<file path="config.mk">
export PLATFORM = asap7
export DESIGN_NAME = reg_cmd_ctrl_flat
export DESIGN_NICKNAME = d
export VERILOG_FILES = /design/src/rtl/reg_cmd_ctrl_if.sv /design/src/rtl/reg_cmd_ctrl.sv /design/src/flat_wrapper.sv
export SDC_FILE = /design/constraint.sdc
export NUM_CORES = 1
export LEC_CHECK = 0
export BUFFER_PORTS_ARGS = -buffer_cell BUFx2_ASAP7_75t_R
export CAP_MARGIN = 20
export CORE_ASPECT_RATIO = 0.5
export CORE_MARGIN = 1.2
export CORE_UTILIZATION = 51
export CORNER = WC
export CTS_CLUSTER_DIAMETER = 50
export DETAILED_ROUTE_END_ITERATION = 8
export PLACE_DENSITY = 0.8
export SLEW_MARGIN = 30
export SYNTH_ARGS = -nofsm -noshare
export SYNTH_HDL_FRONTEND = slang
export SYNTH_SLANG_ARGS = --single-unit
</file>
<file path="constraint.sdc">
# times in ps, capacitances in fF
create_clock -name CLK -period 425 [get_ports CLK]
set_input_delay 42.5 -clock CLK [delete_from_list [all_inputs] [get_ports CLK]]
set_output_delay 42.5 -clock CLK [all_outputs]
set_load 1 [all_outputs]
</file>
<file path="src/rtl/reg_cmd_ctrl_if.sv">
// Signal bundle between reg_cmd_ctrl and its UART RX/TX and register-file neighbours.
// master = command controller; slave = surrounding datapath (RX deserializer, register file, TX serializer).
interface reg_cmd_ctrl_if #(
  parameter int DATA_WIDTH = 8,
  parameter int ADDR_WIDTH = 4
);
  logic [DATA_WIDTH-1:0] RX_P_DATA;
  logic                  RX_D_VLD;
  logic [ADDR_WIDTH-1:0] Address;
  logic                  WrEn;
  logic                  RdEn;
  logic [DATA_WIDTH-1:0] WrData;
  logic [DATA_WIDTH-1:0] RdData;
  logic                  RdData_Valid;
  logic [DATA_WIDTH-1:0] TX_P_DATA;
  logic                  TX_D_VLD;
  logic                  TX_Busy;
  logic                  Cmd_Busy;

  modport master (
    input  RX_P_DATA, RX_D_VLD, RdData, RdData_Valid, TX_Busy,
    output Address, WrEn, RdEn, WrData, TX_P_DATA, TX_D_VLD, Cmd_Busy
  );

  modport slave (
    output RX_P_DATA, RX_D_VLD, RdData, RdData_Valid, TX_Busy,
    input  Address, WrEn, RdEn, WrData, TX_P_DATA, TX_D_VLD, Cmd_Busy
  );
endinterface

</file>
<file path="src/rtl/reg_cmd_ctrl.sv">
// UART frame parser (0xAA addr data = write, 0xBB addr = read) driving register-file strobes; all outputs registered,
// read data reaches TX two edges after the address byte and is held until TX_Busy=0; REG_CMD_TIMEOUT_EN adds a partial-frame idle timeout.
module reg_cmd_ctrl #(
  parameter int DATA_WIDTH     = 8,
  parameter int ADDR_WIDTH     = 4,
  parameter int TIMEOUT_CYCLES = 255
) (
  input logic            CLK,
  input logic            RST,
  reg_cmd_ctrl_if.master cmd_if
);

  localparam logic [DATA_WIDTH-1:0] CMD_WR = DATA_WIDTH'(8'hAA);
  localparam logic [DATA_WIDTH-1:0] CMD_RD = DATA_WIDTH'(8'hBB);

  typedef enum logic [2:0] {
    IDLE,
    WR_ADDR,
    WR_DATA,
    RD_ADDR,
    RD_WAIT,
    TX_SEND
  } state_t;

  state_t                state_q, state_d;
  logic [ADDR_WIDTH-1:0] addr_q, addr_d;
  logic                  wr_en_q, wr_en_d;
  logic                  rd_en_q, rd_en_d;
  logic [DATA_WIDTH-1:0] wr_data_q, wr_data_d;
  logic [DATA_WIDTH-1:0] tx_data_q, tx_data_d;
  logic                  tx_vld_q, tx_vld_d;
  logic                  busy_q, busy_d;

`ifdef REG_CMD_TIMEOUT_EN
  localparam int CNT_W = (TIMEOUT_CYCLES > 1) ? $clog2(TIMEOUT_CYCLES + 1) : 1;
  logic [CNT_W-1:0] tmo_cnt_q, tmo_cnt_d;
`endif

  always_comb begin
    state_d   = state_q;
    addr_d    = addr_q;
    wr_en_d   = 1'b0;
    rd_en_d   = 1'b0;
    wr_data_d = wr_data_q;
    tx_data_d = tx_data_q;
    tx_vld_d  = tx_vld_q;

    case (state_q)
      IDLE: begin
        if (cmd_if.RX_D_VLD) begin
          if (cmd_if.RX_P_DATA == CMD_WR)      state_d = WR_ADDR;
          else if (cmd_if.RX_P_DATA == CMD_RD) state_d = RD_ADDR;
        end
      end
      WR_ADDR: begin
        if (cmd_if.RX_D_VLD) begin
          addr_d  = cmd_if.RX_P_DATA[ADDR_WIDTH-1:0];
          state_d = WR_DATA;
        end
      end
      WR_DATA: begin
        if (cmd_if.RX_D_VLD) begin
          wr_data_d = cmd_if.RX_P_DATA;
          wr_en_d   = 1'b1;
          state_d   = IDLE;
        end
      end
      RD_ADDR: begin
        if (cmd_if.RX_D_VLD) begin
          addr_d  = cmd_if.RX_P_DATA[ADDR_WIDTH-1:0];
          rd_en_d = 1'b1;
          state_d = RD_WAIT;
        end
      end
      // RX bytes are deliberately ignored in both busy states.
      RD_WAIT: begin
        if (cmd_if.RdData_Valid) begin
          tx_data_d = cmd_if.RdData;
          tx_vld_d  = 1'b1;
          state_d   = TX_SEND;
        end
      end
      TX_SEND: begin
        if (!cmd_if.TX_Busy) begin
          tx_vld_d = 1'b0;
          state_d  = IDLE;
        end
      end
      default: state_d = IDLE;
    endcase

`ifdef REG_CMD_TIMEOUT_EN
    // Counter idles at zero outside the parse states, so every parse-state entry starts from zero.
    tmo_cnt_d = '0;
    if ((state_q == WR_ADDR || state_q == WR_DATA || state_q == RD_ADDR) && !cmd_if.RX_D_VLD) begin
      if (tmo_cnt_q == CNT_W'(TIMEOUT_CYCLES - 1)) state_d = IDLE;
      else                                         tmo_cnt_d = tmo_cnt_q + CNT_W'(1);
    end
`endif

    busy_d = (state_d == RD_WAIT) || (state_d == TX_SEND);
  end

  always_ff @(posedge CLK or negedge RST) begin
    if (!RST) begin
      state_q   <= IDLE;
      addr_q    <= '0;
      wr_en_q   <= 1'b0;
      rd_en_q   <= 1'b0;
      wr_data_q <= '0;
      tx_data_q <= '0;
      tx_vld_q  <= 1'b0;
      busy_q    <= 1'b0;
`ifdef REG_CMD_TIMEOUT_EN
      tmo_cnt_q <= '0;
`endif
    end else begin
      state_q   <= state_d;
      addr_q    <= addr_d;
      wr_en_q   <= wr_en_d;
      rd_en_q   <= rd_en_d;
      wr_data_q <= wr_data_d;
      tx_data_q <= tx_data_d;
      tx_vld_q  <= tx_vld_d;
      busy_q    <= busy_d;
`ifdef REG_CMD_TIMEOUT_EN
      tmo_cnt_q <= tmo_cnt_d;
`endif
    end
  end

  assign cmd_if.Address   = addr_q;
  assign cmd_if.WrEn      = wr_en_q;
  assign cmd_if.RdEn      = rd_en_q;
  assign cmd_if.WrData    = wr_data_q;
  assign cmd_if.TX_P_DATA = tx_data_q;
  assign cmd_if.TX_D_VLD  = tx_vld_q;
  assign cmd_if.Cmd_Busy  = busy_q;

endmodule

</file>
<file path="src/flat_wrapper.sv">
// flat-port wrapper written by rule: the top's interface ports become plain ports
module reg_cmd_ctrl_flat 
#(
  parameter int DATA_WIDTH     = 8,
  parameter int ADDR_WIDTH     = 4,
  parameter int TIMEOUT_CYCLES = 255
)
  (CLK, RST, cmd_if_RX_P_DATA, cmd_if_RX_D_VLD, cmd_if_RdData, cmd_if_RdData_Valid, cmd_if_TX_Busy, cmd_if_Address, cmd_if_WrEn, cmd_if_RdEn, cmd_if_WrData, cmd_if_TX_P_DATA, cmd_if_TX_D_VLD, cmd_if_Cmd_Busy);
  reg_cmd_ctrl_if #(.DATA_WIDTH(DATA_WIDTH), .ADDR_WIDTH(ADDR_WIDTH)) cmd_if_i ();
  input logic CLK;
  input logic RST;
  input wire logic [$bits(cmd_if_i.RX_P_DATA)-1:0] cmd_if_RX_P_DATA;
  input wire logic [$bits(cmd_if_i.RX_D_VLD)-1:0] cmd_if_RX_D_VLD;
  input wire logic [$bits(cmd_if_i.RdData)-1:0] cmd_if_RdData;
  input wire logic [$bits(cmd_if_i.RdData_Valid)-1:0] cmd_if_RdData_Valid;
  input wire logic [$bits(cmd_if_i.TX_Busy)-1:0] cmd_if_TX_Busy;
  output wire logic [$bits(cmd_if_i.Address)-1:0] cmd_if_Address;
  output wire logic [$bits(cmd_if_i.WrEn)-1:0] cmd_if_WrEn;
  output wire logic [$bits(cmd_if_i.RdEn)-1:0] cmd_if_RdEn;
  output wire logic [$bits(cmd_if_i.WrData)-1:0] cmd_if_WrData;
  output wire logic [$bits(cmd_if_i.TX_P_DATA)-1:0] cmd_if_TX_P_DATA;
  output wire logic [$bits(cmd_if_i.TX_D_VLD)-1:0] cmd_if_TX_D_VLD;
  output wire logic [$bits(cmd_if_i.Cmd_Busy)-1:0] cmd_if_Cmd_Busy;
  assign cmd_if_i.RX_P_DATA = cmd_if_RX_P_DATA;
  assign cmd_if_i.RX_D_VLD = cmd_if_RX_D_VLD;
  assign cmd_if_i.RdData = cmd_if_RdData;
  assign cmd_if_i.RdData_Valid = cmd_if_RdData_Valid;
  assign cmd_if_i.TX_Busy = cmd_if_TX_Busy;
  assign cmd_if_Address = cmd_if_i.Address;
  assign cmd_if_WrEn = cmd_if_i.WrEn;
  assign cmd_if_RdEn = cmd_if_i.RdEn;
  assign cmd_if_WrData = cmd_if_i.WrData;
  assign cmd_if_TX_P_DATA = cmd_if_i.TX_P_DATA;
  assign cmd_if_TX_D_VLD = cmd_if_i.TX_D_VLD;
  assign cmd_if_Cmd_Busy = cmd_if_i.Cmd_Busy;
  reg_cmd_ctrl #(.DATA_WIDTH(DATA_WIDTH), .ADDR_WIDTH(ADDR_WIDTH), .TIMEOUT_CYCLES(TIMEOUT_CYCLES)) u_core (.CLK(CLK), .RST(RST), .cmd_if(cmd_if_i));
endmodule
</file>
==> flow_summary_export.csv, run 1 <==
group,metric,value,unit
die,die_y,6.57,um
sta,max_freq,2640,MHz
setup_path,end_kind,"register",
logic_synthesis,ys_top_cells_by_count,"INVx1, DFFASRHQNx1, AO21x1, AND2x2, NOR2x1",
setup_path,crit_path_cell_trace,"INVx3 > OR4x1 > BUFx2 > NAND2x1 > OA21x2",
global_route,grt_pass1_wl,543,um
pwr,p_per_area,8340,nW/um^2
route,drtIter0Drc,6,
worst_hold_path,hold_path_class,"in2async",
die,coreArea,31.2,sq um
sta,rsz0062_at_grt,"no",
sta,timing.final.ws_setup,46.3,ps
setup_path,crit_slowest_cell,"DFFASRHQNx1",
sta,slew_headroom,0.454,
setup_path,critPathMaxStageDelay,128,ps
route,post-route-drc-count,0,
pwr,p_total,0.197,mW
route,m2Wirelength,123,um
logic_synthesis,synthCells,124,
setup_path,path_max_fanout,7,
logic_synthesis,synthFlopType,"DFFASRHQNx1",
clock_tree,ctsResizeCount,0,
die,ios,45,
route,dr_wl_m3,144,um
clock_tree,clk_pin_slew_worst_paths,64,ps
sta,finalSetupTns,0,ps
logic_synthesis,ys_seq_area_frac,0.556,
job,cap_violations,0,
sta,finalSetupViolCount,0,
route,first_pass_iters,3,
setup_path,crit_buf_inv,2,
logic_synthesis,synthArstFlopShare,1.00,
logic_synthesis,syn_area_per_cell,0.143,sq um
logic_synthesis,yosysMostFrequentCell,"INVx1",
clock_tree,htree_num_levels,1,
logic_synthesis,synth_top_area_frac,0.556,
global_route,gr-total-overflow,0,
layout,fill_cells,166,
layout,multi_input_area,5.96,sq um
placed_design,pre_cts_slack,55.2,ps
die,rows,14,
setup_path,worstPathArrival,429,ps
placed_design,io_buffers,44,
placed_design,gp_congestion,0.541,
pwr,p_leak,250,nW
sta,skew,7.04,ps
die,die_w,10.7,um
layout,drive_gt1_frac,0.435,
status,status,"finished, final reports clean",
die,design.die.area,70.5,sq um
logic_synthesis,netlist_area,17.7,sq um
route,wl_per_cell,1.44,um
die,start_util,0.567,
route,wl_m4,39,um
logic_synthesis,yosysTopAreaCell,"DFFASRHQNx1",
route,drtAntennaViolNets,0,
clock_tree,postCtsSetupRepairBufs,0,
clock_tree,root_buffer,"BUFx2",
sta,tightestPinTransition,175,ps
layout,nNetsFinal,230,
logic_synthesis,synth_area_leaders,"DFFASRHQNx1, AO21x1, INVx1",
logic_synthesis,ys.warnings.count,1,
clock_tree,worstSkewPairLatency,73,ps
sta,layout_worst_path_cycle_share,0.891,
layout,regArea,9.86,sq um
setup_path,cp_top_family,"flip-flops",
logic_synthesis,synth-seq-cells,26,
clock_tree,cts_tree,"built",
setup_path,start_kind,"register",
global_route,grt_max_degree,27,
route,vias_per_cell,5.51,
route,route.vias.total,1294,
route,wl,338,um
setup_path,required,475,ps
global_route,grt_pass1_vias,1189,
layout,diodes,0,
sta,hold_viol_final,0,
route,routed.top_layer,"M5",
setup_path,path_class,"reg2reg",
clock_tree,cts_sinks,26,
clock_tree,cts_buffer_depth,2,
clock_tree,cts_hold_buf,11,
clock_tree,cts_made_buffers,3,
pwr,ir_drop,2.29,mV
sta,fin_crit,379,ps
placed_design,dp_hpwl,260,um
logic_synthesis,synth_cell_types,21,
layout,area_growth,33.1,%
global_route,grt_use_total,0.0614,
sta,slew_violations,0,
-- through the flow --
step / util / cell area (sq um) / hold slack [ps] / std cells
final: 0.755 / 23.6 / 6.59 / 235
after global routing: 0.755 / 23.6 / 9.02 / 235
after CTS: 0.755 / 23.6 / 10.8 / 235
after detailed placement: 0.722 / 22.6 / 79.5 / 221
after global placement: 0.722 / 22.6 / 79.0 / 221
after floorplan: - / 18.8 / 14.3 / 149
-- final timing paths --
check	cells past startpoint	slack, ps	endpoint	start
worst max register to register	5	46	u_core.cmd_if.WrData[3]$_DFFE_PN0P_	u_core.cmd_if.Cmd_Busy$_DFF_PN0_
worst min register to register	2	102	u_core.cmd_if.Address[0]$_DFFE_PN0P_	u_core.cmd_if.Address[0]$_DFFE_PN0P_
worst min-delay path	2	7	u_core.cmd_if.Address[3]$_DFFE_PN0P_	RST
worst max-delay path	5	46	u_core.cmd_if.WrData[3]$_DFFE_PN0P_	u_core.cmd_if.Cmd_Busy$_DFF_PN0_
max in group asynchronous	2	370	u_core.cmd_if.TX_P_DATA[4]$_DFFE_PN0P_	RST
min in group CLK	3	14	u_core.cmd_if.TX_P_DATA[4]$_DFFE_PN0P_	cmd_if_RdData[4]
-- metal layers --
metal / GRT usage / vias to the layer above
M1: - / 525
M3: 0.113 / 75
M2: 0.126 / 666
M5: 0.0355 / 0
M7: 0 / -
M6: 0 / 0
M4: 0.0303 / 28
-- cells by family after synthesis --
kind of cell	after synthesis	share of synthesized area
buf+inv	33	0.105
other cells	1	0.00247
flops	26	0.556
xor+xnor	1	0.00905
simple gates	35	0.177
compound gates	28	0.151
-- cells in the final DEF, fill, tap and decap left out --
cell type,instances
XNOR2x2,1
INVx2,1
OA21x2,7
NAND2x1,2
BUFx2,61
INVx1,28
OA211x2,1
NOR2x1,8
OR3x1,3
OR4x1,1
OR2x2,1
INVx3,1
AND4x1,4
DFFASRHQNx1,26
TIEHIx1,26
AND3x1,5
AO21x1,14
AND2x2,11
AO21x2,6
-- area by class of cell --
type,instances,area share
Timing Repair Buffer,58,0.179
Tap cell,28,0.0346
Sequential cell,26,0.418
Multi-Input combinational cell,64,0.253
Clock buffer,3,0.00928
Tie cell,26,0.0482
Inverter,30,0.0575
-- power by group --
group	switching [mW]	leakage (nW)	internal, mW
clock network	0.0158	2.83	0.00575
logic	0.0349	185	0.0474
registers	0.0107	62.3	0.0820
total	0.0613	250	0.135
-- flip-flops by register name, indices dropped and copies added, names as in the netlist --
signal and cells:
u_core.cmd_if.TX_P_DATA 8, u_core.cmd_if.WrData 8, u_core.cmd_if.Address 4, u_core.state_q 2
u_core.cmd_if.Cmd_Busy 1, u_core.cmd_if.RdEn 1, u_core.cmd_if.TX_D_VLD 1, u_core.cmd_if.WrEn 1
Note: power is estimated with default switching activity, not from simulation.
==> run 2, diff against run 1 <==
Settings changed: CORE_UTILIZATION 51 to 55, PLACE_DENSITY 0.8 to 0.86.
Clock period 425 ps to 440 ps, I/O delays scaled along.
==> run 2 against run 1 <==
Against the previous run: clock power increased by 28%; non-clock buffer count decreased by 1; sequential share of layout area decreased by 0.18 points; first-iteration DRC count increased to 5.2 times the previous value; power increased by 0.46%; via count increased by 7.2%; critical endpoint unchanged; largest cell class unchanged.
==> flow_summary_export.csv, run 2 (synthesis results as in run 1) <==
group,metric,value,unit
status,status,"finished, final reports clean",
route,drtAntennaViolNets,0,
layout,fin_area,23.7,sq um
setup_path,crit_slowest_cell,"DFFASRHQNx1",
global_route,use_m2,0.141,
sta,timing.final.ws_setup,65.1,ps
die,rows,14,
placed_design,io_buffers,44,
layout,fill_cells,163,
clock_tree,htree_num_levels,1,
setup_path,path_class,"reg2reg",
route,drtIter0Drc,31,
global_route,grt_util_m3,0.140,
job,cap_violations,0,
setup_path,reg2reg_depth,5,
sta,finalSetupViolCount,0,
layout,final_common_cell,"BUFx2",
setup_path,critPathMaxStageDelay,123,ps
sta,max_freq,2670,MHz
sta,tightestPinTransition,175,ps
setup_path,reg2reg_from,"u_core.state_q[0]$_DFF_PN0_",
clock_tree,cts_tree,"built",
clock_tree,clk_pin_slew_worst_paths,64,ps
sta,rsz0062_at_grt,"no",
setup_path,start_kind,"register",
placed_design,pre_cts_slack,72.9,ps
layout,area_growth,33.7,%
worst_hold_path,hold_path_class,"in2async",
setup_path,path_max_fanout,9,
die,coreArea,30.0,sq um
die,die_y,6.41,um
global_route,grt_pass1_vias,1287,
layout,layout_common_cells,"BUFx2, INVx1, DFFASRHQNx1, TIEHIx1, AO21x1",
clock_tree,worstSkewPairLatency,75,ps
placed_design,placed_cell_area,22.5,sq um
route,first_pass_iters,2,
route,wl,373,um
route,vias_per_cell,5.90,
clock_tree,root_buffer,"BUFx2",
setup_path,end_kind,"register",
global_route,busiest_layer,"M2",
die,design.die.area,66.9,sq um
route,wl_per_cell,1.59,um
layout,drive_gt1_frac,0.435,
route,post-route-drc-count,0,
placed_design,dp_hpwl,277,um
layout,diodes,0,
setup_path,required,491,ps
layout,nNetsFinal,229,
global_route,gr-total-overflow,0,
die,start_util,0.590,
global_route,m4_usage,0.0256,
placed_design,gp_congestion,0.506,
setup_path,r2r_slack,65,ps
clock_tree,ctsResizeCount,0,
clock_tree,cts_buffer_depth,2,
pwr,p_leak,252,nW
global_route,grt_max_degree,27,
global_route,grt_use_total,0.0691,
setup_path,worstPathArrival,426,ps
sta,slew_violations,0,
clock_tree,cts_made_buffers,3,
die,die_w,10.4,um
setup_path,crit_path_cell_trace,"INVx1 > OR4x1 > BUFx2 > NAND2x1 > OA21x2",
die,ios,45,
setup_path,r2r-end,"u_core.cmd_if.WrData[3]$_DFFE_PN0P_",
route,route.vias.total,1387,
sta,finalSetupTns,0,ps
clock_tree,cts_sinks,26,
sta,fin_crit,375,ps
sta,slew_headroom,0.453,
sta,skew,7.58,ps
sta,layout_worst_path_cycle_share,0.852,
pwr,p_per_area,8340,nW/um^2
pwr,ir_drop,1.94,mV
sta,hold_viol_final,0,
global_route,grt_pass1_wl,597,um
==> run 2: cell types whose count changed in the layout (fill, tap and decap cells not counted) <==
cell   change
BUFx8      +1
BUFx2      -1
==> run 2: metal layers <==
metal,wire length [um],part of all wire
M2,132,0.35
M3,177,0.47
M4,38,0.10
M5,25,0.067
M6,0,0
M7,0,0
==> run 2: area by class of cell <==
class / instances / area [sq um] / area share
timing repair buffer: 57 / 4.16 / 0.175
inverter: 30 / 1.36 / 0.0573
clock buffer: 4 / 0.394 / 0.0166
tap: 28 / 0.816 / 0.0345
sequential: 26 / 9.86 / 0.416
multi-input combinational: 64 / 5.96 / 0.252
tie: 26 / 1.14 / 0.0480
==> run 2: worst max-delay path by stage <==
| stage | start | end | slack [ps] | cells past startpoint |
|---|---|---|---|---|
| final | u_core.state_q[0]$_DFF_PN0_ | u_core.cmd_if.WrData[3]$_DFFE_PN0P_ | 65 | 5 |
| after global routing | u_core.state_q[0]$_DFF_PN0_ | u_core.cmd_if.WrData[3]$_DFFE_PN0P_ | 54 | 5 |
| after CTS | u_core.cmd_if.Cmd_Busy$_DFF_PN0_ | u_core.cmd_if.WrData[3]$_DFFE_PN0P_ | 68 | 5 |
| after detailed placement | u_core.cmd_if.Cmd_Busy$_DFF_PN0_ | u_core.cmd_if.WrData[3]$_DFFE_PN0P_ | 73 | 5 |
| after global placement | u_core.cmd_if.Cmd_Busy$_DFF_PN0_ | u_core.cmd_if.WrData[3]$_DFFE_PN0P_ | 81 | 5 |
| after floorplan | u_core.cmd_if.Cmd_Busy$_DFF_PN0_ | u_core.cmd_if.WrData[3]$_DFFE_PN0P_ | 105 | 5 |
==> run 2: report_power, final <==
| group | internal, mW | switching [mW] | total [mW] |
|---|---|---|---|
| Sequential | 0.0792 | 0.0109 | 0.0902 |
| Combinational | 0.0457 | 0.0341 | 0.0800 |
| Clock | 0.0115 | 0.0160 | 0.0275 |
| Total | 0.136 | 0.0610 | 0.198 |
==> run 2: worst max-delay path: cells and delay by family, from the launching register on <==
kind / cells / cell delay [ps]
AND/OR/NAND/NOR: 2 / 98
AO/OA/AOI/OAI: 1 / 34
flip-flops: 1 / 123
buffers and inverters: 2 / 96
==> run 2: timing repair <==
item | in CTS | in global routing
setup buffers | 0 | 0
hold buffers | 11 | 0
setup endpoints to repair | 0 | 0
endpoints found under the hold margin | 36 | 0
==> run 2: through the flow <==
| step | util | power (mW) | hold WS [ps] | instances |
|---|---|---|---|---|
| finish | 0.789 | 0.198 | 9.95 | 235 |
| global route | 0.789 | 0.206 | 9.71 | 235 |
| CTS | 0.789 | 0.199 | 11.2 | 235 |
| detailed placement | 0.749 | 0.171 | 80.7 | 220 |
| global placement | 0.749 | 0.169 | 80.1 | 220 |
| floorplan | - | 0.140 | 15.8 | 149 |
==> run 3, diff against run 2 <==
Settings changed: CORE_MARGIN 1.2 to not set, CORE_UTILIZATION 55 to 40, PLACE_DENSITY 0.86 to 0.66.
Clock period 440 ps to 400 ps, I/O delays scaled along.
==> run 3 against run 2 <==
Against the previous run: critical path depth is the same; clock skew decreased by 0.062 ps; flip-flop and latch count did not move; fmax rose by 11%; worst hold slack lost 2.8 ps; wire length down 8.6%; power is 6.1% higher; cell count grew 3.4%; first-iteration DRC count down 58%; register-to-register slack lost 2 ps; die area rose by 14%; critical path type unchanged; critical endpoint is now u_core.cmd_if.WrData[4]$_DFFE_PN0P_.
==> flow_summary_export.csv, run 3 (synthesis results as in run 1) <==
group,metric,value,unit
clock_tree,ctsResizeCount,0,
layout,regArea,9.86,sq um
status,status,"finished, final reports clean",
route,wl_per_cell,1.40,um
worst_hold_path,hold_path_class,"in2async",
placed_design,io_buffers,44,
placed_design,dp_hpwl,263,um
clock_tree,cts_tree,"built",
setup_path,worstPathArrival,393,ps
global_route,grt_pass1_wl,562,um
pwr,p_leak,254,nW
layout,final_common_cell,"BUFx2",
placed_design,gp_congestion,0.509,
pwr,ir_drop,2.81,mV
route,post-route-drc-count,0,
sta,rsz0062_at_grt,"no",
sta,slew_headroom,0.444,
layout,post-route-util,0.558,
clock_tree,cts_buffer_depth,2,
sta,finalSetupViolCount,0,
clock_tree,worstSkewPairLatency,73,ps
global_route,grt_max_degree,27,
die,coreArea,42.9,sq um
pwr,p_per_area,8770,nW/um^2
placed_design,pre_cts_slack,70.1,ps
sta,fin_crit,337,ps
layout,multi_input_area,5.96,sq um
layout,drive_gt1_frac,0.440,
sta,layout_worst_path_cycle_share,0.842,
setup_path,path_max_fanout,10,
clock_tree,cts_sinks,26,
sta,finalSetupTns,0,ps
die,design.die.area,76.5,sq um
layout,diodes,0,
setup_path,crit_start,"u_core.cmd_if.Cmd_Busy$_DFF_PN0_",
global_route,gr-total-overflow,0,
sta,skew,7.51,ps
layout,area_growth,35.0,%
sta,max_freq,2970,MHz
die,die_y,6.71,um
die,die_w,11.4,um
setup_path,end_kind,"register",
route,first_pass_iters,4,
layout,fin_area,23.9,sq um
die,rows,17,
setup_path,path_class,"reg2reg",
setup_path,required,456,ps
pwr,p_total,0.210,mW
route,route.vias.total,1348,
layout,nNetsFinal,232,
sta,tightestPinTransition,178,ps
sta,hold_viol_final,0,
clock_tree,clk_pin_slew_worst_paths,63,ps
setup_path,start_kind,"register",
clock_tree,cts_made_buffers,3,
placed_design,placed_cell_area,22.9,sq um
layout,layout_common_cells,"BUFx2, INVx1, DFFASRHQNx1, TIEHIx1, AO21x1",
route,drtIter0Drc,13,
clock_tree,root_buffer,"BUFx2",
sta,timing.final.ws_setup,63.2,ps
global_route,grt_use_total,0.0571,
die,start_util,0.413,
layout,fill_cells,246,
setup_path,reg2reg_from,"u_core.cmd_if.Cmd_Busy$_DFF_PN0_",
route,wl,341,um
sta,slew_violations,0,
die,ios,45,
clock_tree,htree_num_levels,1,
job,cap_violations,0,
global_route,grt_pass1_vias,1305,
route,vias_per_cell,5.55,
route,drtAntennaViolNets,0,
-- run 3: final timing paths --
check / end / slack (ps) / depth (start not counted)
max in group asynchronous: u_core.cmd_if.Address[3]$_DFFE_PN0P_ / 347 / 2
worst max-delay path: u_core.cmd_if.WrData[4]$_DFFE_PN0P_ / 63 / 5
min in group CLK: u_core.cmd_if.TX_P_DATA[0]$_DFFE_PN0P_ / 12 / 3
worst min-delay path: u_core.cmd_if.TX_P_DATA[0]$_DFFE_PN0P_ / 7 / 2
worst min register to register: u_core.cmd_if.Address[0]$_DFFE_PN0P_ / 101 / 2
worst max register to register: u_core.cmd_if.WrData[4]$_DFFE_PN0P_ / 63 / 5
-- run 3: repair_timing --
item	4_1_cts	5_1_grt
hold endpoints to repair	36	0
hold buffers	11	0
setup buffers	0	0
-- run 3: through the flow --
stage,hold slack (ps),cells
2_1_floorplan,11.8,149
3_3_place_gp,76.3,229
3_5_place_dp,76.7,229
4_1_cts,8.72,243
5_1_grt,5.84,243
6_report,7.18,243
-- run 3: cell type report --
class | count | share of cell area
flip-flops and latches | 26 | 0.412
multi-input cells | 64 | 0.249
tie cells | 26 | 0.0476
clock buffers | 3 | 0.00915
repair buffers | 60 | 0.184
inverters | 30 | 0.0567
well taps | 34 | 0.0415
-- run 3: per-layer routing --
layer | wire length [um] | up-vias | global-route usage | part of all wire
M7 | 0 | - | 0 | 0
M6 | 0 | 0 | 0 | 0
M5 | 29 | 0 | 0.0301 | 0.085
M4 | 24 | 34 | 0.0216 | 0.070
M3 | 158 | 72 | 0.114 | 0.46
M2 | 129 | 713 | 0.117 | 0.38
M1 | - | 529 | - | -
-- run 3: report_power, final --
group	internal, mW	switching, mW	total (mW)	leakage [nW]
Sequential	0.0871	0.0107	0.0979	62.3
Combinational	0.0510	0.0380	0.0891	189
Clock	0.00611	0.0166	0.0227	2.83
-- run 3: critical path: stages (launching register included) --
cell and delay (ps):
DFFASRHQNx1 111, INVx3 25, OR4x1 71, BUFx2 54, NAND2x1 23, OA21x2 34
